This design was run with modified .lib files in place of the original ASAP7 PDK's. Gate delays, capacitances and power were changed (see the excerpt below), so these are not the results of the original ASAP7. The PDK's .lef, .gds and wire RC files are unchanged.

<file path="src/rtl/fetch_hazard_ctrl_pkg.sv">
// Shared definitions for the fetch-stage sequencing controller and its hazard comparator.
package fetch_hazard_ctrl_pkg;

  typedef enum logic [1:0] {
    ST_BOOT  = 2'd0,
    ST_WAIT  = 2'd1,
    ST_ISSUE = 2'd2,
    ST_HALT  = 2'd3
  } fetch_state_t;

  localparam logic [31:0] NOP_INSTR = 32'h0000_0000;
  localparam int unsigned REG_ZERO  = 0;

endpackage

</file>
<file path="src/rtl/fetch_hazard_ctrl_load_use_detect.sv">
// Combinational load-use comparator; also shared with the forwarding unit.
module load_use_detect
  import fetch_hazard_ctrl_pkg::*;
#(
  parameter int REG_ADDR_W = 5
) (
  input  logic [REG_ADDR_W-1:0] id_rs,
  input  logic [REG_ADDR_W-1:0] id_rt,
  input  logic                  id_uses_rt,
  input  logic                  ex_mem_read,
  input  logic [REG_ADDR_W-1:0] ex_rt,
  output logic                  hazard
);

  // A load into the zero register never produces a value worth waiting for.
  assign hazard = ex_mem_read
                & (ex_rt != REG_ADDR_W'(REG_ZERO))
                & ((ex_rt == id_rs) | (id_uses_rt & (ex_rt == id_rt)));

endmodule

</file>
<file path="src/rtl/fetch_hazard_ctrl.sv">
// Fetch / IF-ID sequencing: boot hold-off, load-use stalls, ID redirects,
// instruction-memory wait states, halt, and a saturating lost-cycle counter.
module fetch_hazard_ctrl
  import fetch_hazard_ctrl_pkg::*;
#(
  parameter int IMEM_WAIT   = 0,
  parameter int BOOT_CYCLES = 2,
  parameter int REG_ADDR_W  = 5
) (
  input  logic                  clk,
  input  logic                  rst,
  input  logic [REG_ADDR_W-1:0] id_rs,
  input  logic [REG_ADDR_W-1:0] id_rt,
  input  logic                  id_uses_rt,
  input  logic                  ex_mem_read,
  input  logic [REG_ADDR_W-1:0] ex_rt,
  input  logic                  id_branch_taken,
  input  logic                  id_jump,
  input  logic                  halt,
  output logic                  pc_write,
  output logic                  pc_src,
  output logic                  is_j,
  output logic                  ifid_write,
  output logic                  ifid_flush,
  output logic                  idex_bubble,
  output logic                  fetch_valid,
  output logic [15:0]           lost_cycles
);

  localparam int WAIT_W = (IMEM_WAIT < 1) ? 1 : $clog2(IMEM_WAIT + 1);
  localparam int BOOT_W = (BOOT_CYCLES < 2) ? 1 : $clog2(BOOT_CYCLES);
  localparam logic [WAIT_W-1:0] WAIT_LOAD = WAIT_W'(IMEM_WAIT);
  localparam logic [BOOT_W-1:0] BOOT_LAST = BOOT_W'(BOOT_CYCLES - 1);
  localparam fetch_state_t ST_AFTER_FETCH = (IMEM_WAIT > 0) ? ST_WAIT : ST_ISSUE;

  function automatic logic [15:0] sat_inc(input logic [15:0] v);
    return (v == 16'hFFFF) ? v : v + 16'd1;
  endfunction

  fetch_state_t      state_q, state_d;
  logic [BOOT_W-1:0] boot_q, boot_d;
  logic [WAIT_W-1:0] wait_q, wait_d;
  logic              hazard;
  logic              redirect;

  load_use_detect #(.REG_ADDR_W(REG_ADDR_W)) u_load_use_detect (
    .id_rs       (id_rs),
    .id_rt       (id_rt),
    .id_uses_rt  (id_uses_rt),
    .ex_mem_read (ex_mem_read),
    .ex_rt       (ex_rt),
    .hazard      (hazard)
  );

  // Branch operands are stale during a load-use hazard, so the redirect waits.
  assign redirect = (id_branch_taken | id_jump) & ~hazard;

  always_comb begin
    state_d     = state_q;
    boot_d      = boot_q;
    wait_d      = wait_q;
    pc_write    = 1'b0;
    pc_src      = 1'b0;
    is_j        = 1'b0;
    ifid_write  = 1'b1;
    ifid_flush  = 1'b1;
    idex_bubble = 1'b0;
    fetch_valid = 1'b0;

    unique case (state_q)
      ST_BOOT: begin
        if (boot_q == BOOT_LAST) begin
          boot_d  = '0;
          wait_d  = WAIT_LOAD;
          state_d = ST_AFTER_FETCH;
        end else begin
          boot_d = boot_q + 1'b1;
        end
      end

      ST_ISSUE: begin
        if (hazard) begin
          ifid_write  = 1'b0;
          ifid_flush  = 1'b0;
          idex_bubble = 1'b1;
        end else if (halt) begin
          state_d = ST_HALT;
        end else begin
          pc_write    = 1'b1;
          fetch_valid = 1'b1;
          ifid_flush  = redirect;
          is_j        = id_jump;
          pc_src      = id_branch_taken & ~id_jump;
          wait_d      = WAIT_LOAD;
          state_d     = ST_AFTER_FETCH;
        end
      end

      ST_WAIT: begin
        if (hazard) begin
          ifid_write  = 1'b0;
          ifid_flush  = 1'b0;
          idex_bubble = 1'b1;
        end
        // A redirect abandons the in-flight fetch and restarts the wait.
        if (redirect) begin
          pc_write = 1'b1;
          is_j     = id_jump;
          pc_src   = id_branch_taken & ~id_jump;
          wait_d   = WAIT_LOAD;
        end else begin
          wait_d = wait_q - 1'b1;
          if (wait_q == WAIT_W'(1)) state_d = ST_ISSUE;
        end
      end

      ST_HALT: ;

      default: state_d = ST_BOOT;
    endcase
  end

  always_ff @(posedge clk or negedge rst) begin
    if (!rst) begin
      state_q     <= ST_BOOT;
      boot_q      <= '0;
      wait_q      <= '0;
      lost_cycles <= 16'd0;
    end else begin
      state_q <= state_d;
      boot_q  <= boot_d;
      wait_q  <= wait_d;
      if ((state_q == ST_WAIT) || idex_bubble) lost_cycles <= sat_inc(lost_cycles);
    end
  end

endmodule

</file>
<file path="config.mk">
export PLATFORM = asap7
export DESIGN_NAME = fetch_hazard_ctrl
export DESIGN_NICKNAME = d
export VERILOG_FILES = /design/src/rtl/fetch_hazard_ctrl_pkg.sv /design/src/rtl/fetch_hazard_ctrl_load_use_detect.sv /design/src/rtl/fetch_hazard_ctrl.sv
export SDC_FILE = /design/constraint.sdc
export NUM_CORES = 1
export LEC_CHECK = 0
export BUFFER_PORTS_ARGS = -buffer_cell BUFx2_ASAP7_75t_R
export CORE_MARGIN = 1
export CORE_UTILIZATION = 35
export CORNER = WC
export CTS_CLUSTER_SIZE = 25
export DETAILED_ROUTE_END_ITERATION = 8
export PLACE_DENSITY_LB_ADDON = 0.25
export SLEW_MARGIN = 5
export SYNTH_ARGS = -nofsm -noshare
export SYNTH_HDL_FRONTEND = slang
export SYNTH_SLANG_ARGS = --single-unit
export TNS_END_PERCENT = 1
export WC_NLDM_LIB_FILES = /design/modified/asap7sc7p5t_AO_RVT_SS_nldm_211120.lib /design/modified/asap7sc7p5t_INVBUF_RVT_SS_nldm_220122.lib /design/modified/asap7sc7p5t_OA_RVT_SS_nldm_211120.lib /design/modified/asap7sc7p5t_SIMPLE_RVT_SS_nldm_211120.lib /design/modified/asap7sc7p5t_SEQ_RVT_SS_nldm_220123.lib
</file>
<file path="constraint.sdc">
# times in ps, capacitances in fF
create_clock -name clk -period 680 [get_ports clk]
set_input_delay 0 -clock clk [delete_from_list [all_inputs] [get_ports clk]]
set_output_delay 0 -clock clk [all_outputs]
set_load 0.5 [all_outputs]
</file>
<file path="asap7_excerpts/config.mk">
# From asap7/config.mk (excerpt)
# A value set with ?= is a default, which the design's own settings replace.
export DONT_USE_CELLS          = *x1p*_ASAP7* *xp*_ASAP7*
export DONT_USE_CELLS          += SDF* ICG*
export PLACE_DENSITY ?= 0.60
export MIN_ROUTING_LAYER       ?= M2
export MIN_CLK_ROUTING_LAYER   ?= M4
export MAX_ROUTING_LAYER       ?= M7
</file>
<file path="asap7_excerpts/tech.lef">
# From asap7/lef/asap7_tech_1x_201209.lef (excerpt)
LAYER M1
  TYPE ROUTING ;
  DIRECTION VERTICAL ;
  PITCH 0.036 ;
  WIDTH 0.018 ;
END M1
LAYER M2
  TYPE ROUTING ;
  DIRECTION HORIZONTAL ;
  WIDTH 0.018 ;
  PITCH 0.045 0.036 ;
END M2
LAYER M3
  TYPE ROUTING ;
  DIRECTION VERTICAL ;
  PITCH 0.036 ;
  WIDTH 0.018 ;
END M3
LAYER M4
  TYPE ROUTING ;
  DIRECTION HORIZONTAL ;
  PITCH 0.048 ;
  WIDTH 0.024 ;
END M4
LAYER M5
  TYPE ROUTING ;
  DIRECTION VERTICAL ;
  PITCH 0.048 ;
  WIDTH 0.024 ;
END M5
LAYER M6
  TYPE ROUTING ;
  DIRECTION HORIZONTAL ;
  PITCH 0.064 ;
  WIDTH 0.032 ;
END M6
LAYER M7
  TYPE ROUTING ;
  DIRECTION VERTICAL ;
  PITCH 0.064 ;
  WIDTH 0.032 ;
  TYPE ROUTING ;
  DIRECTION VERTICAL ;
END M7
# From asap7/lef/asap7sc7p5t_28_R_1x_220121a.lef (excerpt)
SITE asap7sc7p5t
  CLASS CORE ;
  SIZE 0.054 BY 0.270 ;
END asap7sc7p5t
</file>
<file path="asap7_excerpts/setRC.tcl">
# From asap7/setRC.tcl (excerpt)
# Resistance in kohm and capacitance in fF, per um of wire. Final timing uses extracted values instead.
set_layer_rc -layer M2 -resistance 4.62311E-02 -capacitance 1.84542E-01
set_layer_rc -layer M3 -resistance 3.63251E-02 -capacitance 1.53955E-01
set_layer_rc -layer M4 -resistance 2.03083E-02 -capacitance 1.89434E-01
set_layer_rc -layer M5 -resistance 1.93005E-02 -capacitance 1.71593E-01
set_layer_rc -layer M6 -resistance 1.18619E-02 -capacitance 1.76146E-01
set_layer_rc -layer M7 -resistance 1.25311E-02 -capacitance 1.47030E-01
set_wire_rc -signal -resistance 3.23151E-02 -capacitance 1.73323E-01
set_wire_rc -clock -resistance 5.13971E-02 -capacitance 1.44549E-01
</file>
<file path="asap7_excerpts/modified/cells.lib">
/* modified .lib: these are not the original PDK's values */
/* An excerpt, not the whole library; the values are the modified ones that the flow read. It holds,
   for a selection of cell families, the type with the most instances after synthesis of run 1. It
   also covers part of the worst setup path after layout of run 1. Some of that path's arcs have
   their delay table, with only the index points near the path's slews and loads. Where several
   tables fit an arc's edges, the slowest sets its delay; tables that set no delay on this path are
   left out. Further tables are examples, with their first few index points only. Units and nominal
   conditions, the same in each file, are given once. Everything else is left out. */
/* /design/modified/asap7sc7p5t_AO_RVT_SS_nldm_211120.lib (modified) */
library (asap7sc7p5t_AO_RVT_SS_nldm_211120) {
  delay_model : table_lookup;
  capacitive_load_unit (1,ff);
  leakage_power_unit : "1pW";
  time_unit : "1ps";
  voltage_unit : "1V";
  input_threshold_pct_fall : 50;
  input_threshold_pct_rise : 50;
  nom_voltage : 0.63;
  output_threshold_pct_fall : 50;
  output_threshold_pct_rise : 50;
  slew_lower_threshold_pct_fall : 10;
  slew_lower_threshold_pct_rise : 10;
  slew_upper_threshold_pct_fall : 90;
  slew_upper_threshold_pct_rise : 90;
  lu_table_template (delay_template_7x7_x1) {
    variable_1 : input_net_transition;
    variable_2 : total_output_net_capacitance;
  }
  cell (AO21x1_ASAP7_75t_R) {
    area : 0.08748;
    leakage_power () {
      value : 3143.27;
    }
    pin (Y) {
      direction : output;
      function : "(A1 * A2) + (B)";
      timing () {
        related_pin : "A1";
        timing_sense : positive_unate;
        timing_type : combinational;
        cell_rise (delay_template_7x7_x1) {
          index_1 ("5, 10, 20");
          index_2 ("0.72, 1.44");
          values ( \
            "33.3613, 40.4604", \
            "35.0686, 42.1718", \
            "38.3705, 45.4274" \
          );
        }
      }
    }
    pin (A1) {
      direction : input;
      capacitance : 0.519651;
    }
    pin (A2) {
      direction : input;
      capacitance : 0.533535;
    }
    pin (B) {
      direction : input;
      capacitance : 0.534432;
    }
  }
}
/* /design/modified/asap7sc7p5t_INVBUF_RVT_SS_nldm_220122.lib (modified) */
library (asap7sc7p5t_INVBUF_RVT_SS_nldm_211120) {
  lu_table_template (delay_template_7x7_x1) {
    variable_1 : input_net_transition;
    variable_2 : total_output_net_capacitance;
  }
  power_lut_template (power_template_7x7_x1) {
    variable_1 : input_transition_time;
    variable_2 : total_output_net_capacitance;
  }
  cell (BUFx8_ASAP7_75t_R) {
    area : 0.17496;
    leakage_power () {
      value : 11881.3;
    }
    pin (Y) {
      direction : output;
      function : "A";
      timing () {
        related_pin : "A";
        timing_sense : positive_unate;
        timing_type : combinational;
        cell_rise (delay_template_7x7_x1) {
          index_1 ("5, 10, 20");
          index_2 ("5.76, 11.52");
          values ( \
            "49.9934, 59.3746", \
            "52.7564, 62.1285", \
            "58.4952, 67.8314" \
          );
        }
      }
    }
    pin (A) {
      direction : input;
      capacitance : 1.01863;
    }
  }
  cell (INVx1_ASAP7_75t_R) {
    area : 0.04374;
    leakage_power () {
      value : 813.232;
    }
    pin (Y) {
      direction : output;
      function : "!A";
      timing () {
        related_pin : "A";
        timing_sense : negative_unate;
        timing_type : combinational;
        cell_rise (delay_template_7x7_x1) {
          index_1 ("5, 10, 20");
          index_2 ("0.72, 1.44, 2.88");
          values ( \
            "16.0964, 23.6897, 38.6835", \
            "18.9629, 26.6087, 41.6196", \
            "24.6402, 32.4467, 47.4913" \
          );
        }
      }
      internal_power () {
        related_pin : "A";
        rise_power (power_template_7x7_x1) {
          index_1 ("5, 10, 20");
          index_2 ("0.72, 1.44, 2.88");
          values ( \
            "0.0901257, 0.091517, 0.0925061", \
            "0.0875493, 0.0895325, 0.0906983", \
            "0.0845973, 0.0859684, 0.0874294" \
          );
        }
      }
    }
    pin (A) {
      direction : input;
      capacitance : 0.607704;
    }
  }
}
/* /design/modified/asap7sc7p5t_OA_RVT_SS_nldm_211120.lib (modified) */
library (asap7sc7p5t_OA_RVT_SS_nldm_211120) {
  lu_table_template (delay_template_7x7_x1) {
    variable_1 : input_net_transition;
    variable_2 : total_output_net_capacitance;
  }
  cell (OA21x2_ASAP7_75t_R) {
    area : 0.10206;
    leakage_power () {
      value : 4766.75;
    }
    pin (Y) {
      direction : output;
      function : "(A1 * B) + (A2 * B)";
      timing () {
        related_pin : "B";
        timing_sense : positive_unate;
        timing_type : combinational;
        when : "(A1 * !A2)";
        cell_fall (delay_template_7x7_x1) {
          index_1 ("10, 20, 40, 80");
          index_2 ("1.44, 2.88, 5.76");
          values ( \
            "42.0959, 49.1846, 61.4001", \
            "48.001, 55.0968, 67.3292", \
            "58.9629, 66.126, 78.4998", \
            "75.0952, 82.6909, 95.3051" \
          );
        }
      }
    }
    pin (A1) {
      direction : input;
      capacitance : 0.502745;
    }
    pin (A2) {
      direction : input;
      capacitance : 0.532066;
    }
    pin (B) {
      direction : input;
      capacitance : 0.520976;
    }
  }
}
/* /design/modified/asap7sc7p5t_SIMPLE_RVT_SS_nldm_211120.lib (modified) */
library (asap7sc7p5t_SIMPLE_RVT_SS_nldm_211120) {
  lu_table_template (delay_template_7x7_x1) {
    variable_1 : input_net_transition;
    variable_2 : total_output_net_capacitance;
  }
  power_lut_template (power_template_7x7_x1) {
    variable_1 : input_transition_time;
    variable_2 : total_output_net_capacitance;
  }
  cell (AND2x2_ASAP7_75t_R) {
    area : 0.08748;
    leakage_power () {
      value : 2190.71;
    }
    pin (Y) {
      direction : output;
      function : "(A * B)";
      timing () {
        related_pin : "A";
        timing_sense : positive_unate;
        timing_type : combinational;
        cell_rise (delay_template_7x7_x1) {
          index_1 ("5, 10, 20");
          index_2 ("1.44, 2.88");
          values ( \
            "29.4649, 35.3729", \
            "30.9497, 36.8548", \
            "33.6774, 39.5641" \
          );
        }
      }
    }
    pin (A) {
      direction : input;
      capacitance : 0.59517;
    }
    pin (B) {
      direction : input;
      capacitance : 0.652216;
    }
  }
  cell (NAND2x1_ASAP7_75t_R) {
    area : 0.08748;
    leakage_power () {
      value : 1152.49;
    }
    pin (Y) {
      direction : output;
      function : "(!A) + (!B)";
      timing () {
        related_pin : "A";
        timing_sense : negative_unate;
        timing_type : combinational;
        cell_rise (delay_template_7x7_x1) {
          index_1 ("5, 10, 20");
          index_2 ("0.72, 1.44");
          values ( \
            "13.1337, 17.2982", \
            "14.5763, 18.7766", \
            "17.6803, 21.8551" \
          );
        }
      }
    }
    pin (A) {
      direction : input;
      capacitance : 1.12838;
    }
    pin (B) {
      direction : input;
      capacitance : 1.12782;
    }
  }
  cell (NOR2x1_ASAP7_75t_R) {
    area : 0.08748;
    leakage_power () {
      value : 1433.68;
    }
    pin (Y) {
      direction : output;
      function : "(!A * !B)";
      timing () {
        related_pin : "A";
        timing_sense : negative_unate;
        timing_type : combinational;
        cell_rise (delay_template_7x7_x1) {
          index_1 ("5, 10");
          index_2 ("0.72, 1.44, 2.88");
          values ( \
            "14.2236, 18.9667, 28.3494", \
            "15.8883, 20.6666, 30.0879" \
          );
        }
      }
    }
    pin (A) {
      direction : input;
      capacitance : 1.11884;
    }
    pin (B) {
      direction : input;
      capacitance : 1.13723;
    }
  }
  cell (OR3x1_ASAP7_75t_R) {
    area : 0.08748;
    leakage_power () {
      value : 1442.09;
    }
    pin (Y) {
      direction : output;
      function : "(A) + (B) + (C)";
      timing () {
        related_pin : "B";
        timing_sense : positive_unate;
        timing_type : combinational;
        cell_fall (delay_template_7x7_x1) {
          index_1 ("40, 80");
          index_2 ("2.88, 5.76");
          values ( \
            "74.8158, 92.8242", \
            "84.1457, 102.303" \
          );
        }
      }
      timing () {
        related_pin : "C";
        timing_sense : positive_unate;
        timing_type : combinational;
        cell_fall (delay_template_7x7_x1) {
          index_1 ("40, 80, 160");
          index_2 ("1.44, 2.88, 5.76");
          values ( \
            "64.352, 74.7893, 92.7912", \
            "71.4464, 82.1375, 100.313", \
            "81.2919, 92.5296, 111.19" \
          );
        }
      }
    }
    pin (A) {
      direction : input;
      capacitance : 0.620572;
    }
    pin (B) {
      direction : input;
      capacitance : 0.57732;
    }
    pin (C) {
      direction : input;
      capacitance : 0.577909;
    }
  }
  cell (OR4x1_ASAP7_75t_R) {
    area : 0.10206;
    pin (Y) {
      direction : output;
      function : "(A) + (B) + (C) + (D)";
      timing () {
        related_pin : "D";
        timing_sense : positive_unate;
        timing_type : combinational;
        cell_fall (delay_template_7x7_x1) {
          index_1 ("10, 20, 40");
          index_2 ("0.72, 1.44");
          values ( \
            "67.1757, 74.495", \
            "69.2578, 76.5866", \
            "72.9545, 80.2918" \
          );
        }
      }
    }
    pin (A) {
      direction : input;
      capacitance : 0.626006;
    }
    pin (B) {
      direction : input;
      capacitance : 0.576164;
    }
    pin (C) {
      direction : input;
      capacitance : 0.571614;
    }
    pin (D) {
      direction : input;
      capacitance : 0.593189;
    }
  }
  cell (OR4x2_ASAP7_75t_R) {
    area : 0.11664;
    pin (Y) {
      direction : output;
      function : "(A) + (B) + (C) + (D)";
      timing () {
        related_pin : "C";
        timing_sense : positive_unate;
        timing_type : combinational;
        cell_fall (delay_template_7x7_x1) {
          index_1 ("20, 40, 80, 160");
          index_2 ("1.44, 2.88, 5.76");
          values ( \
            "84.0879, 92.56, 105.835", \
            "88.0071, 96.4975, 109.785", \
            "95.9564, 104.449, 117.647", \
            "108.256, 117.139, 130.921" \
          );
        }
      }
    }
    pin (A) {
      direction : input;
      capacitance : 0.624218;
    }
    pin (B) {
      direction : input;
      capacitance : 0.573778;
    }
    pin (C) {
      direction : input;
      capacitance : 0.571097;
    }
    pin (D) {
      direction : input;
      capacitance : 0.591312;
    }
  }
  cell (TIEHIx1_ASAP7_75t_R) {
    area : 0.04374;
    leakage_power () {
      value : 1.33165;
    }
    pin (H) {
      direction : output;
      function : "1";
    }
  }
  cell (XNOR2x2_ASAP7_75t_R) {
    area : 0.16038;
    leakage_power () {
      value : 3935.95;
    }
    pin (Y) {
      direction : output;
      function : "(A * B) + (!A * !B)";
      timing () {
        related_pin : "A";
        timing_sense : positive_unate;
        timing_type : combinational;
        when : "B";
        cell_rise (delay_template_7x7_x1) {
          index_1 ("5, 10");
          index_2 ("1.44, 2.88");
          values ( \
            "34.1595, 40.4636", \
            "35.5771, 41.8835" \
          );
        }
      }
      internal_power () {
        related_pin : "B";
        when : "!A";
        rise_power (power_template_7x7_x1) {
          index_1 ("5, 10");
          index_2 ("1.44, 2.88, 5.76");
          values ( \
            "0.311224, 0.315665, 0.319963", \
            "0.308377, 0.312723, 0.317038" \
          );
        }
      }
    }
    pin (A) {
      direction : input;
      capacitance : 0.99241;
    }
    pin (B) {
      direction : input;
      capacitance : 0.94467;
    }
  }
}
/* /design/modified/asap7sc7p5t_SEQ_RVT_SS_nldm_220123.lib (modified) */
library (asap7sc7p5t_SEQ_RVT_SS_nldm_220123) {
  lu_table_template (delay_template_7x7) {
    variable_1 : input_net_transition;
    variable_2 : total_output_net_capacitance;
  }
  power_lut_template (passive_power_template_7x1) {
    variable_1 : input_transition_time;
  }
  cell (DFFASRHQNx1_ASAP7_75t_R) {
    area : 0.37908;
    leakage_power () {
      value : 8168.96;
    }
    pin (QN) {
      direction : output;
      function : "IQN";
      timing () {
        related_pin : "CLK";
        timing_sense : non_unate;
        timing_type : rising_edge;
        cell_fall (delay_template_7x7) {
          index_1 ("80, 160");
          index_2 ("0.72, 1.44, 2.88");
          values ( \
            "127.674, 139.219, 156.702", \
            "146.96, 158.487, 175.964" \
          );
        }
      }
    }
    pin (CLK) {
      direction : input;
      capacitance : 0.468701;
      internal_power () {
        when : "(!D * !RESETN * !SETN * !QN)";
        rise_power (passive_power_template_7x1) {
          index_1 ("5, 10, 20");
          values ( \
            "0.184673, 0.183306, 0.181139" \
          );
        }
      }
    }
    pin (D) {
      direction : input;
      capacitance : 0.570036;
    }
    pin (RESETN) {
      direction : input;
      capacitance : 0.760347;
    }
    pin (SETN) {
      direction : input;
      capacitance : 1.10852;
    }
    ff (IQN,IQNN) {
      clear : "!SETN";
      clocked_on : "CLK";
      next_state : "!D";
      preset : "!RESETN";
    }
  }
}
</file>
The following results are with the modified .lib, not the original.
### Word-level counts from Yosys, hierarchy flattened

Index checks and enable logic that the tools add are counted.

* word-level logic and storage cells: 67
* bits in latches: 0
* flip-flop bits (word level): 20
* memories: 0
* memory bits (writable): 0
* input port bits: 22
* bits in read-only memories: 0

* reduce and logical (&&, ||, !) cells: 8
* bitwise logic cells: 10
* multipliers: 0
* equality and inequality tests: 10
* shift operators: 0
* order comparisons: 0
* div/mod/pow operators: 0
* multiplexer cells: 32
* add/subtract/negate cells: 3

Operator list (count)
* $mux W1: 22
* $add A16 B1 Y16 const B: 1
* $eq A16 B16 Y1 const B: 1
* $eq A5 B5 Y1: 2
* $ne A2 B2 Y1 const B: 5
* $mux W2: 4
* $pmux W1 S2: 4
* $pmux W2 S3: 1
* $and A1 B1 Y1: 5
* $reduce_and A5 Y1: 1
* $reduce_bool A5 Y1: 1
* $reduce_and A4 Y1: 1
* $not A1 Y1: 3
* $pmux W1 S3: 1
* $reduce_bool A3 Y1: 1
* $eq A2 B1 Y1 const B: 1
* $eq A2 B2 Y1 const B: 1
* $logic_not A2 Y1: 1
* $or A1 B1 Y1: 2
* $reduce_and A2 Y1: 1
* $reduce_or A2 Y1: 1
* $add A1 B1 Y1 const B: 1
* $logic_or A1 B1 Y1: 1
* $sub A1 B1 Y1 const B: 1

### Longest topological paths before layout

Gate-level depths: netlist of run 1.

* depth after elaboration: 9
* mapped depth: 7
* gate-level depth less buffers: 6

### By module

From an unflattened synthesis of run 1, not the netlist that was laid out.

* cells, all modules: 129
* area, all modules: 18.283 sq um

By module, submodules not included
* fetch_hazard_ctrl: area an instance 15.936 sq um, seq. area each 7.582 sq um, cells an instance 113, times used 1
* load_use_detect: area an instance 2.347 sq um, seq. area each 0.000 sq um, cells an instance 16, times used 1

### Least setup slack after synthesis of run 1

No wires, ideal clock.

* kind: reg-to-reg
* from: register lost_cycles[0]
* to: register lost_cycles[1]
* library setup time: 48.8 ps
* slack: 26.0 ps
* clock period less this slack: 654.0 ps
* stages on the path, launching flop included: 8
* arrival: 605.2 ps
* required time: 631.2 ps
* cells stage by stage: DFFASRHQNx1 -> OR3x1 -> OR4x2 -> OR4x2 -> NOR2x2 -> BUFx8 -> OR3x1 -> XNOR2x1

* longest elaborated chain between the ends: 3

RTL lines
* start, declared: line fetch_hazard_ctrl.sv:27 `output logic [15:0] lost_cycles`
* start signal, assigned: line fetch_hazard_ctrl.sv:133 `if ((state_q == ST_WAIT) || idex_bubble) lost_cycles <= sat_inc(lost_cycles);`
* parallel branches: the longest is 3 deep, another holds $add A16 B1 Y16

Parallel ways; which one is timed is not known.
A chain may end at the register's enable or synchronous reset.

### Worst setup path in the final report of run 1

* from: register lost_cycles[1]
* to: register lost_cycles[14]

Same word-level chain as after synthesis.

### Use of the excerpt's cells after synthesis of run 1

Instances and area
* INVx1: count 22, area 0.962 sq um
* XNOR2x2: count 21, area 3.368 sq um
* DFFASRHQNx1: count 20, area 7.582 sq um
* OR3x1: count 11, area 0.962 sq um
* OR4x2: count 7, area 0.816 sq um
* OA21x2: count 7, area 0.714 sq um
* AND2x2: count 7, area 0.612 sq um
* AO21x1: count 6, area 0.525 sq um
* NAND2x1: count 5, area 0.437 sq um
* NOR2x1: count 4, area 0.350 sq um
* OR4x1: count 2, area 0.204 sq um
* BUFx8: count 1, area 0.175 sq um
* TIEHIx1: count 1, area 0.044 sq um
* other types (15): count 20, area 2.406 sq um
* total: count 134, area 19.158 sq um

### Worst setup path after layout of run 1, arc by arc

Extracted parasitics: loads include the wires, and delays are computed at the effective capacitance, not at the whole load.

* kind: reg-to-reg
* launch clock arrival: 116.3 ps

Arc by arc
* DFFASRHQNx1: arc CLK -> QN, edges rise -> fall, wire delay to the input 0.0 ps, slew at the input 86.5 ps, load capacitance 2.30 fF, cell delay 151.0 ps
* OR3x1: arc B -> Y, edges fall -> fall, wire delay to the input 0.3 ps, slew at the input 67.5 ps, load capacitance 3.38 fF, cell delay 84.2 ps
* OR4x2: arc C -> Y, edges fall -> fall, wire delay to the input 0.3 ps, slew at the input 54.3 ps, load capacitance 4.74 fF, cell delay 107.7 ps
* OR4x2: arc C -> Y, edges fall -> fall, wire delay to the input 0.3 ps, slew at the input 55.1 ps, load capacitance 4.89 fF, cell delay 108.5 ps
* OR3x1: arc C -> Y, edges fall -> fall, wire delay to the input 0.6 ps, slew at the input 56.1 ps, load capacitance 1.90 fF, cell delay 70.5 ps
* OR4x1: arc D -> Y, edges fall -> fall, wire delay to the input 0.1 ps, slew at the input 38.1 ps, load capacitance 0.60 fF, cell delay 71.4 ps
* OA21x2: arc B -> Y, edges fall -> fall, wire delay to the input 0.0 ps, slew at the input 25.6 ps, load capacitance 0.61 fF, cell delay 47.0 ps

* arrival: 758.4 ps
* required time: 795.1 ps
* slack: 36.8 ps

The following results are with the modified .lib, not the original.
==> results list, run 1 <==
- The flow ran to the end, and the final reports show no timing, DRC or antenna violations.
- STA puts the critical path data arrival time at 758 ps.
- Synth top area share: 39.57%
- After floorplanning, the core was sized to cover about 54 sq um.
- Tcrit/Tclk final: 94.59%
* H-tree lvl count: 1
- Summed over all nets, wire length on M4 after detailed routing comes to 38 um.
* Root cell of the clock tree: BUFx2_ASAP7_75t_R
- In this run the post-CTS setup repair buffer count came out at 0.
- Register area share after synthesis: between 30 and 40%
* Internal portion of total power: between 20 and 25 uW
* RSZ-0062 raised after global routing: false
- Antenna viol nets, final: 0
- After synthesis the netlist holds a flip-flop and latch count of 20.
* Number of global-route vias before repair: 1377
* Sort of element at the start of the critical path: flip-flop
- Clock-pin transition on the worst setup and hold timing paths: 86 ps
* Max_cap viols: 0
- Switching component of the power: about 12 uW
- Sum of overflow across all layers after global routing: 0
- Wire per inst: between 1 and 1.5 um
- Input/output buffers: 44
- Number of vias per cell after detailed routing: around 5.5
- The first detailed-routing pass ran for 4 iterations.
- The biggest area contributor in the post-synthesis netlist is DFFASRHQNx1_ASAP7_75t_R.
* Tightest slew margin relative to the limit: 29.58%
- Maximum vdd drop: 0.4510 mV
* Total Power Consumption: 34.93 uW
* Wire length on M2: 133 um
- In the final design database the tool counted 233 nets.
- After floorplanning, the core was divided into 27 placement rows.
* Worst setup path category: reg -> reg
- At the worst endpoint, the required time is 795 ps.
- The detailed router placed 1438 vias in this run.
* CP Capture Type: flip-flop
* Number of cells traversed by the worst register-to-register path: 6
- The worst path in the final design needs a cycle of 643.2 ps, including I/O delays and setup.
* Setup skew after layout: 13.44 ps
* Number of DRC violations after detailed-routing iteration 0: between 50 and 60
- Worst Max-Slew Pin Slew: 225.3 ps
* CTS tree: built
- In this run the horizontal extent of the chip is 9.398 um.
- Total of hold buffers inserted after clock tree synthesis: 7
- Detailed Route WL: 343 um
* Max clock buf depth: 2
* Global-route wire length before repair: 578 um
- Die outline area: 88.32 sq um
- Share of total power consumed by net switching: 34.75%
- Main area contributors after synthesis: DFFASRHQNx1_ASAP7_75t_R (40%), XNOR2x2_ASAP7_75t_R (18%), INVx1_ASAP7_75t_R (5.0%)
* Yosys synthesis warning count: 1
* Worst hold path stage count: 4
* DRC: 0
- The number of hold violations in the final report was 0.
- Critical Path Max Stage Delay: 151 ps
- Final sum of negative setup slack: 0 ps
- Leakage power: 0.4609 uW
- Walking the worst path, the cells encountered are OR3x1 > OR4x2 > OR4x2 > OR3x1 > OR4x1 > OA21x2.
- Height of the die: 9.398 um
- Global routing consumed, over all layers together, around 5.0% of the routing resources.
* Proportion of layout cells with a drive suffix above 1: 51.20%
- M3 WL: 154 um
* Part of the total power dissipated in sequential elements: 45.2%
- Worst-Skew Late Latency: 116 ps
- The initial utilization of the core area, before any placement, comes to 35.78%.
* Highest achievable clock rate: between 1500 and 2000 MHz
* Post-detailed-placement half-perimeter wirelength: roughly 280 um
- In the synthesized netlist, the number of instances is 134.
* Number of placed I/O pins: 45
- In this run the worst hold path is classified as in -> reg.
- Share of power burned in the clock network: 32.9%
* Count of final max-slew check failures: 0
- Cells fill between 40% and 50% of the core in the end.
- Number of antenna repair diodes: 0
- In this run the cell area of the synthesized design comes to 19.16 sq um.
* Leading cell types in the layout, fill and taps excluded: BUFx2_ASAP7_75t_R (57), INVx1_ASAP7_75t_R (22), XNOR2x2_ASAP7_75t_R (21)
- Layout overhead on the synthesized area: 33.33%
- Along the worst path, the maximum fanout reaches 6.
- Mapped Avg Cell Area: between 0.1 and 0.15 sq um
- Power per cell area: 1367 mW/mm^2
* Final weighted congestion of routability-driven global placement: just over 0.5
- Number of buffers inserted during clock tree synthesis: 3
* Pin count of the biggest net entering global routing: 21
- Total of endpoints with negative setup slack in the final report: 0
- Cell at the slowest stage of the critical path: DFFASRHQNx1_ASAP7_75t_R
* Number of different library cells in the post-synthesis netlist: 28
* Combinational share of power: between 20% and 30%
* Leading cell type in the layout, fill and taps excluded: BUFx2_ASAP7_75t_R
* # resized after CTS: 0
- Clock tree synthesis found a total of 20 sinks.
## registers in the layout, summed over array words and instances (netlist names)
signal,flops
boot_q,1
lost_cycles,16
wait_q,1
state_q,2
## cell families (layout without fill, tap and decap cells)
group,after synthesis,count (layout),share of synthesized area (%)
XOR/XNOR,22,22,18.49
other,1,20,0.2283
flip-flops,20,20,39.57
AO/OA/AOI/OAI,20,20,11.11
buffers and inverters,24,80,6.393
AND/OR/NAND/NOR,47,47,24.20
## final cells by class
cell class                 instances  area (sq um)
inverter                          22        0.9623
tie                               20        0.8748
clock buffer                       3        0.2187
timing repair buffer              55         4.024
tap                               54         1.575
sequential                        20         7.582
fill                             324         27.99
multi-input combinational         89         10.31
## worst max-delay path, delay by kind of cell (launching register included)
family / cells / cell delay, ps
AO/OA/AOI/OAI: 1 / 47
flip-flops: 1 / 151
AND/OR/NAND/NOR: 5 / 442
## cell usage after synthesis, drive strengths merged
cell type  count
OA21           7
OAI22          1
NOR3           1
OAI21          2
OR5            2
NOR2           5
AND3           2
AOI21          2
NAND2          5
INV           22
XNOR2         22
OA22           1
DFFASRHQN     20
OR2            3
AO21           6
OR3           11
AND2           7
AND5           1
AND4           1
BUF            2
AO22           1
OR4            9
TIEHI          1
## power by group through the flow
| stage | sequential, uW | clock [uW] | combinational, uW |
|---|---|---|---|
| after floorplan | 16.3 | 0 | 4.04 |
| after global placement | 16.3 | 0 | 7.12 |
| after detailed placement | 16.3 | 0 | 7.13 |
| after CTS | 15.8 | 11.9 | 7.69 |
| after global routing | 15.8 | 12.7 | 8.08 |
| final | 15.8 | 11.5 | 7.65 |
## routing by layer
layer	vias to the layer above	part of all wire, %	GRT usage (%)
M2	764	39	10.60
M4	24	11	2.608
M3	79	45	9.179
M7	-	0	0
M1	571	-	-
M6	0	0	0
M5	0	5.0	2.240
## final timing paths
check	start	to	slack [ps]
worst max-delay path	lost_cycles[1]	lost_cycles[14]	37
worst min-delay path	halt	state_q[0]	20
worst max register to register	lost_cycles[1]	lost_cycles[14]	37
worst min register to register	lost_cycles[15]	lost_cycles[15]	99
max in group asynchronous	rst	boot_q	582
min in group asynchronous	rst	lost_cycles[9]	28
## metrics by stage
step                std cells  area [sq um]  hold slack (ps)  setup WS [ps]
CTS                       263         25.54            16.25          38.39
detailed placement        253         24.82            55.52          54.80
global route              263         25.54            15.44          23.22
floorplan                 153         19.99           -34.74          25.98
finish                    263         25.54            19.99          36.77
global placement          253         24.82            54.98          66.52
Power figures use the tool's default switching activity.
==> run 2, diff against run 1 <==
Settings changed: CORE_UTILIZATION 35 to 52, TNS_END_PERCENT 1 to not set.
The following results are with the modified .lib, not the original.
==> run 2 against run 1 <==
Clock power fell by 3%. Hold slack worse by 1.2 ps. Die area decreased by 26%. Total power down 1.2%. Wire length rose by 0.87%. Register-to-register slack better by 3 ps. First-iteration DRC count is 11% lower. Setup slack gained 2.7 ps. Combinational power hardly changed. Flip-flop and latch count is the same.
==> results list, run 2 (synthesis results as in run 1) <==
* Status: finished, final reports clean
- CTS tree: built
* Proportion of layout cells with a drive suffix above 1: 51.43%
- Non-Filler Cell Area, Final: 25.31 sq um
* Arrival time at the worst endpoint: 724 ps
* Count of final max-slew check failures: 0
* Worst-Skew Late Latency: ~110 ps
* Detailed Route WL: roughly 350 um
- Slack of the critical path: 39.48 ps
* Number of antenna repair diodes: 0
- Die span in x: 8.069 um
* Multi-input combinational cell area: 10.31 sq um
* Instance area after placement: approximately 25 sq um
* Max_cap viols: 0
- The first routing iteration left 48 violations.
- Total of endpoints with negative setup slack in the final report: 0
* Input/output buffers: 44
- Tcrit/Tclk final: 94.19%
- The routed layout has 1404 vias.
- Fill cells in the final layout number 174.
* Highest achievable clock rate: 1561 MHz
* Sinks on Clock Net: 20
- Number of hold-slack violations in the final timing report: 0
* Area of the core: between 30 and 40 sq um
- The count of nets left with antenna violations once routing finished came out at 0.
- Tightest slew margin relative to the limit: 16.18%
- The first detailed-routing pass ran for 3 iterations.
* Setup skew after layout: around 10 ps
* Power per cell area: 1363 mW/mm^2
- Clock-pin slew was measured on the worst setup and hold paths at roughly 80 ps.
* Final sum of negative setup slack: 0 ps
- Post-layout net count: 234
- Together, buffers and inverters on the worst path number 0.
- Initial cell density of the core: 53.81%
- Final weighted congestion of routability-driven global placement: 0.5327
- Number of global-route vias before repair: 1392
* Registers with the highest flip-flop counts: lost_cycles: 16 flops, state_q: 2 flops
* Layout overhead on the synthesized area: 32.12%
- Number of stages on the worst setup path: 6
* Total Power Consumption: between 30 and 40 uW
- Leading cell types in the layout, fill and taps excluded: BUFx2_ASAP7_75t_R (59), INVx1_ASAP7_75t_R (22), XNOR2x2_ASAP7_75t_R (21)
- Counting the buffers created by CTS gives 3.
- Cell at the slowest stage of the critical path: DFFASRHQNx1_ASAP7_75t_R
- CP Capture Type: flip-flop
* Hold_ws: ~19 ps
- From bottom edge to top edge, the die measures 8.069 um.
* Number of flip-flops under the largest register name: 16
- Leading cell type in the layout, fill and taps excluded: BUFx2_ASAP7_75t_R
- Critical Path Max Stage Delay: 145 ps
- Dividing the detail-routed wire length by the instance count gives between 1 and 1.5 um.
- Worst hold path stage count: 4
- Row cnt: 22
* Post-route minimum period: 640.5 ps
- At the worst endpoint, the required time is 763 ps.
- Pin placement for this block handled 45 I/O pins.
- Grouping stages by cell kind, the critical path spends the most delay in simple AND/OR/NAND/NOR gates.
- FF/Latch Area: 7.582 sq um
* Global-route wire length before repair: 601 um
- Setup repair after global routing left no endpoint under its margin.
- lost_cycles holds more flip-flops than any other register.
- Die outline area: 65.11 sq um
- Number of vias per cell after detailed routing: 5.528
- Counting along the longest clock path gives a buffer depth of 2.
- Counting cells, the worst reg-to-reg path comes to 6.
* Sort of element at the start of the critical path: flip-flop
- CTS built an H-tree with a depth of 1.
- In this design, the critical path's most frequently occurring cell is OR4x2_ASAP7_75t_R.
- Global routing usage summed across all routing layers: 6.904%
- Dpl ws: about 56 ps
* Worst setup path category: reg -> reg
* Leakage power: about 0.46 uW
* Tightest Hold Check Type: in -> reg
- Entering global routing, the biggest net connects 21 pins.
- After global routing the overflow that remains totals 0.
* Largest driver fanout on the critical path: 12
- The HPWL after detailed placement is between 200 and 300 um.
- DRC: 0
- IR analysis of the VDD net gives a maximum drop of 0.6366 mV.
- The tree is rooted in a BUFx2_ASAP7_75t_R.
- Traced cell by cell, the critical path runs through OR3x1 > OR4x2 > OR4x2 > NOR2x2 > OR4x2 > OA21x2.
- Worst Max-Slew Pin Slew: approximately 270 ps
## run 2: worst reg2reg max path, stage by stage (launching register included)
cell and delay (ps):
DFFASRHQNx1_ASAP7_75t_R 145, OR3x1_ASAP7_75t_R 83, OR4x2_ASAP7_75t_R 109, OR4x2_ASAP7_75t_R 109, NOR2x2_ASAP7_75t_R 53, OR4x2_ASAP7_75t_R 56
OA21x2_ASAP7_75t_R 55
## run 2: power by group
group          switching (uW)  internal, uW  leakage, uW
logic                    3.59          3.73        0.367
registers               0.182          15.5       0.0897
clock network            7.96          3.12      0.00509
## run 2: layer usage
metal / vias to the layer above / track usage (%) / wire (um)
M1: 573 / - / -
M7: - / 0 / 0
M5: 0 / 2.445 / 11
M6: 0 / 0 / 0
M2: 745 / 13.62 / 119
M4: 14 / 4.154 / 44
M3: 72 / 13.74 / 170
## run 2: stage by stage
| stage | instances | utilization (%) |
|---|---|---|
| final | 254 | 71.09 |
| after global routing | 254 | 71.09 |
| after CTS | 254 | 71.09 |
| after detailed placement | 244 | 69.04 |
| after global placement | 244 | 69.04 |
| after floorplan | 153 | - |
## run 2: worst paths after layout
check / slack [ps] / end / startpoint
setup / recovery: 39 / lost_cycles[7] / lost_cycles[1]
hold / removal: 19 / state_q[0] / halt
setup reg to reg: 39 / lost_cycles[7] / lost_cycles[1]
hold reg to reg: 100 / lost_cycles[15] / lost_cycles[15]
max in group asynchronous: 582 / lost_cycles[2] / rst
min in group asynchronous: 31 / lost_cycles[3] / rst
## run 2: cell type report
cell class	count	area share (%)
timing repair buffer	56	16.13
tie	20	3.456
clock buffer	3	0.8641
inverter	22	3.802
sequential	20	29.95
tap	44	5.069
multi-input combinational	89	40.73
## run 2: what timing repair did
action                                  CTS  global route
endpoints found under the hold margin    23             0
hold buffers                              7             0
setup buffers                             0             0
endpoints found under the setup margin    0             0
gates resized for setup                   0             0
==> run 3, diff against run 2 <==
Settings changed: BUFFER_PORTS_ARGS -buffer_cell BUFx2_ASAP7_75t_R to -buffer_cell BUFx4_ASAP7_75t_R.
The following results are with the modified .lib, not the original.
==> run 3 against run 2 <==
Total power increased by 14%. Cell count did not move. First-iteration DRC count shrank 75%. Via count unchanged. Clock skew grew 2.1 ps. Hold slack got worse by 19 ps. Utilization up 3.9 points. Register-to-register slack about the same. Non-clock buffer count shrank 1. Die area unchanged. Clock power grew 36%.
==> results list, run 3 (synthesis results as in run 1) <==
- Status: finished, final reports clean
* Input/output buffers: 44
- Tightest Hold Check Type: in -> async
* Via count of the routed design: 1404
- Number of DRC violations after detailed-routing iteration 0: 12
* Clock-pin transition on the worst setup and hold timing paths: 86 ps
* Sinks on Clock Net: 20
* Number of buffers inserted during clock tree synthesis: 3
- Die span in x: between 8 and 9 um
- Height of the die: 8.069 um
- Setup skew after layout: 12.40 ps
- Max clock buf depth: 2
- Registers with the highest flip-flop counts: lost_cycles: 16 flops, state_q: 2 flops
* Leading cell types in the layout, fill and taps excluded: BUFx4_ASAP7_75t_R (44), INVx1_ASAP7_75t_R (22), XNOR2x2_ASAP7_75t_R (21)
* Row cnt: 22
- Number of placed I/O pins: 45
- Initial cell density of the core: roughly 54%
- Wire segments on M4 add up to 41 um in the final route.
- Area of the core: 35.60 sq um
- After clock tree synthesis, the repair step resized 0 gates.
- STA puts the critical path data required time at 766 ps.
- Pin count of the biggest net entering global routing: 21
* Total Power Consumption: slightly below 40 uW
- Antenna viol nets, final: 0
- Slack of the critical path: 40.17 ps
* Final sum of negative setup slack: 0 ps
- Across the run, the number of max-cap violations was 0.
- Leading cell type in the layout, fill and taps excluded: BUFx4_ASAP7_75t_R
- Post-layout net count: 233
- Setup violations remaining at the end of the flow were counted as 0.
- Measured against its own limit, the worst slew margin works out to 17.39%.
- The total overflow left after global routing is 0.
* Proportion of layout cells with a drive suffix above 1: 51.43%
- The worst setup path is launched from a flip-flop.
- Worst reg2reg path endpoint: lost_cycles[7]
- Of all nets on the critical path, the largest fanout is 12.
- The first detailed-routing pass ran for 2 iterations.
* Global-route wire length before repair: between 600 and 700 um
- For this run, the top clock speed supported by timing is between 1500 and 2000 MHz.
* Worst-Skew Late Latency: 116 ps
- At the end of routability-driven placement, the weighted congestion stood at 0.5348.
* Post-route minimum period: around 640 ps
- Post-Layout Cell Count: approximately 250
- Power per cell area: 1478 mW/mm^2
- Tcrit/Tclk final: roughly 94%
- Summing all placed instances gives a cell area of 25.86 sq um.
* CTS tree: built
* Global routing usage summed across all routing layers: 7.190%
* Critical R2R Launch: lost_cycles[1]
- Wire per inst: 1.394 um
* RSZ-0062 raised after global routing: false
* Maximum vdd drop: 0.8045 mV
- At the pin with the least slew margin, the transition time is 264.4 ps.
* Wire length on M2: 126 um
- The critical path ends at lost_cycles[7].
- The critical path is of the reg -> reg type.
* Detailed Route WL: roughly 350 um
* Cell count after placement: 244
- Leakage power: 0.5615 uW
* Root cell of the clock tree: BUFx2_ASAP7_75t_R
- The number of hold violations in the final report was 0.
* Dpl ws: 56.82 ps
* Non-Filler Cell Area, Final: 26.70 sq um
* M3 WL: 172 um
* Arrival time at the worst endpoint: 726 ps
- In the routed design, unresolved DRC markers number 0.
- In this run the number of H-tree levels came out at 1.
- Counting flops per register, the top entry is lost_cycles.
- Worst reg2reg setup slack: 40 ps
- Number of cells traversed by the worst register-to-register path: 6
- Number of global-route vias before repair: between 1000 and 1500
- The number of antenna diodes in the final layout is 0.
* Post-detailed-placement half-perimeter wirelength: 302.8 um
- Using the TritonRoute via totals, the vias-per-cell ratio works out to 5.528.
* Number of flip-flops under the largest register name: 16
* Layout overhead on the synthesized area: 39.35%
- CP Capture Type: flip-flop
- Count of final max-slew check failures: 0
- Die outline area: 65.11 sq um
- Start point of the critical path: lost_cycles[1]
## run 3: cell types whose count changed in the layout (fill, tap and decap cells not counted)
cell and delta:
BUFx4_ASAP7_75t_R +44, BUFx8_ASAP7_75t_R +1, BUFx2_ASAP7_75t_R -45
## run 3: layout make-up
class                           instances  area [sq um]
Tie cell                               20        0.8748
Multi-Input combinational cell         89         10.31
Tap cell                               44         1.283
Fill cell                             181         8.908
Timing Repair Buffer                   55         5.293
Sequential cell                        20         7.582
Clock buffer                            4        0.3937
Inverter                               22        0.9623
## run 3: worst min path at each step
| stage | from | to | slack [ps] | cells after the start |
|---|---|---|---|---|
| finish | rst | lost_cycles[11] | 0.004 | 3 |
| global route | rst | lost_cycles[11] | 0.9 | 3 |
| CTS | rst | lost_cycles[11] | 0.5 | 3 |
| detailed placement | rst | lost_cycles[3] | 39 | 1 |
| global placement | rst | lost_cycles[3] | 39 | 1 |
| floorplan | rst | boot_q | -35 | 0 |
## run 3: layer usage
layer  GRT usage, %  vias up  part of all wire (%)
M7                0        -                     0
M2            14.05      741                    36
M5            2.908        0                   4.0
M6                0        0                     0
M1                -      572                     -
M4            3.713       15                    12
M3            14.62       76                    49
## run 3: what timing repair did
action | 4_1_cts | 5_1_grt
endpoints found under the hold margin | 23 | 0
setup buffers | 0 | 0
hold buffers | 6 | 0
setup endpoints to repair | 0 | 0
## run 3: critical path, cell delays in order (launching register included)
cell and delay [ps]:
DFFASRHQNx1_ASAP7_75t_R 148, OR3x1_ASAP7_75t_R 83, OR4x2_ASAP7_75t_R 108, OR4x2_ASAP7_75t_R 109
NOR2x2_ASAP7_75t_R 52, OR4x2_ASAP7_75t_R 54, OA21x2_ASAP7_75t_R 55
## run 3: power by group
part	total [uW]	internal (uW)	switching, uW
registers	15.8	15.5	0.196
logic	8.62	4.57	3.60
clock network	15.1	6.54	8.52
total	39.5	26.6	12.3
## run 3: per-stage QoR
step	util (%)	hold WS [ps]
2_1_floorplan	-	-34.74
3_3_place_gp	72.65	38.55
3_5_place_dp	72.65	39.10
4_1_cts	74.98	0.5298
5_1_grt	74.98	0.8593
6_report	74.98	0.004219
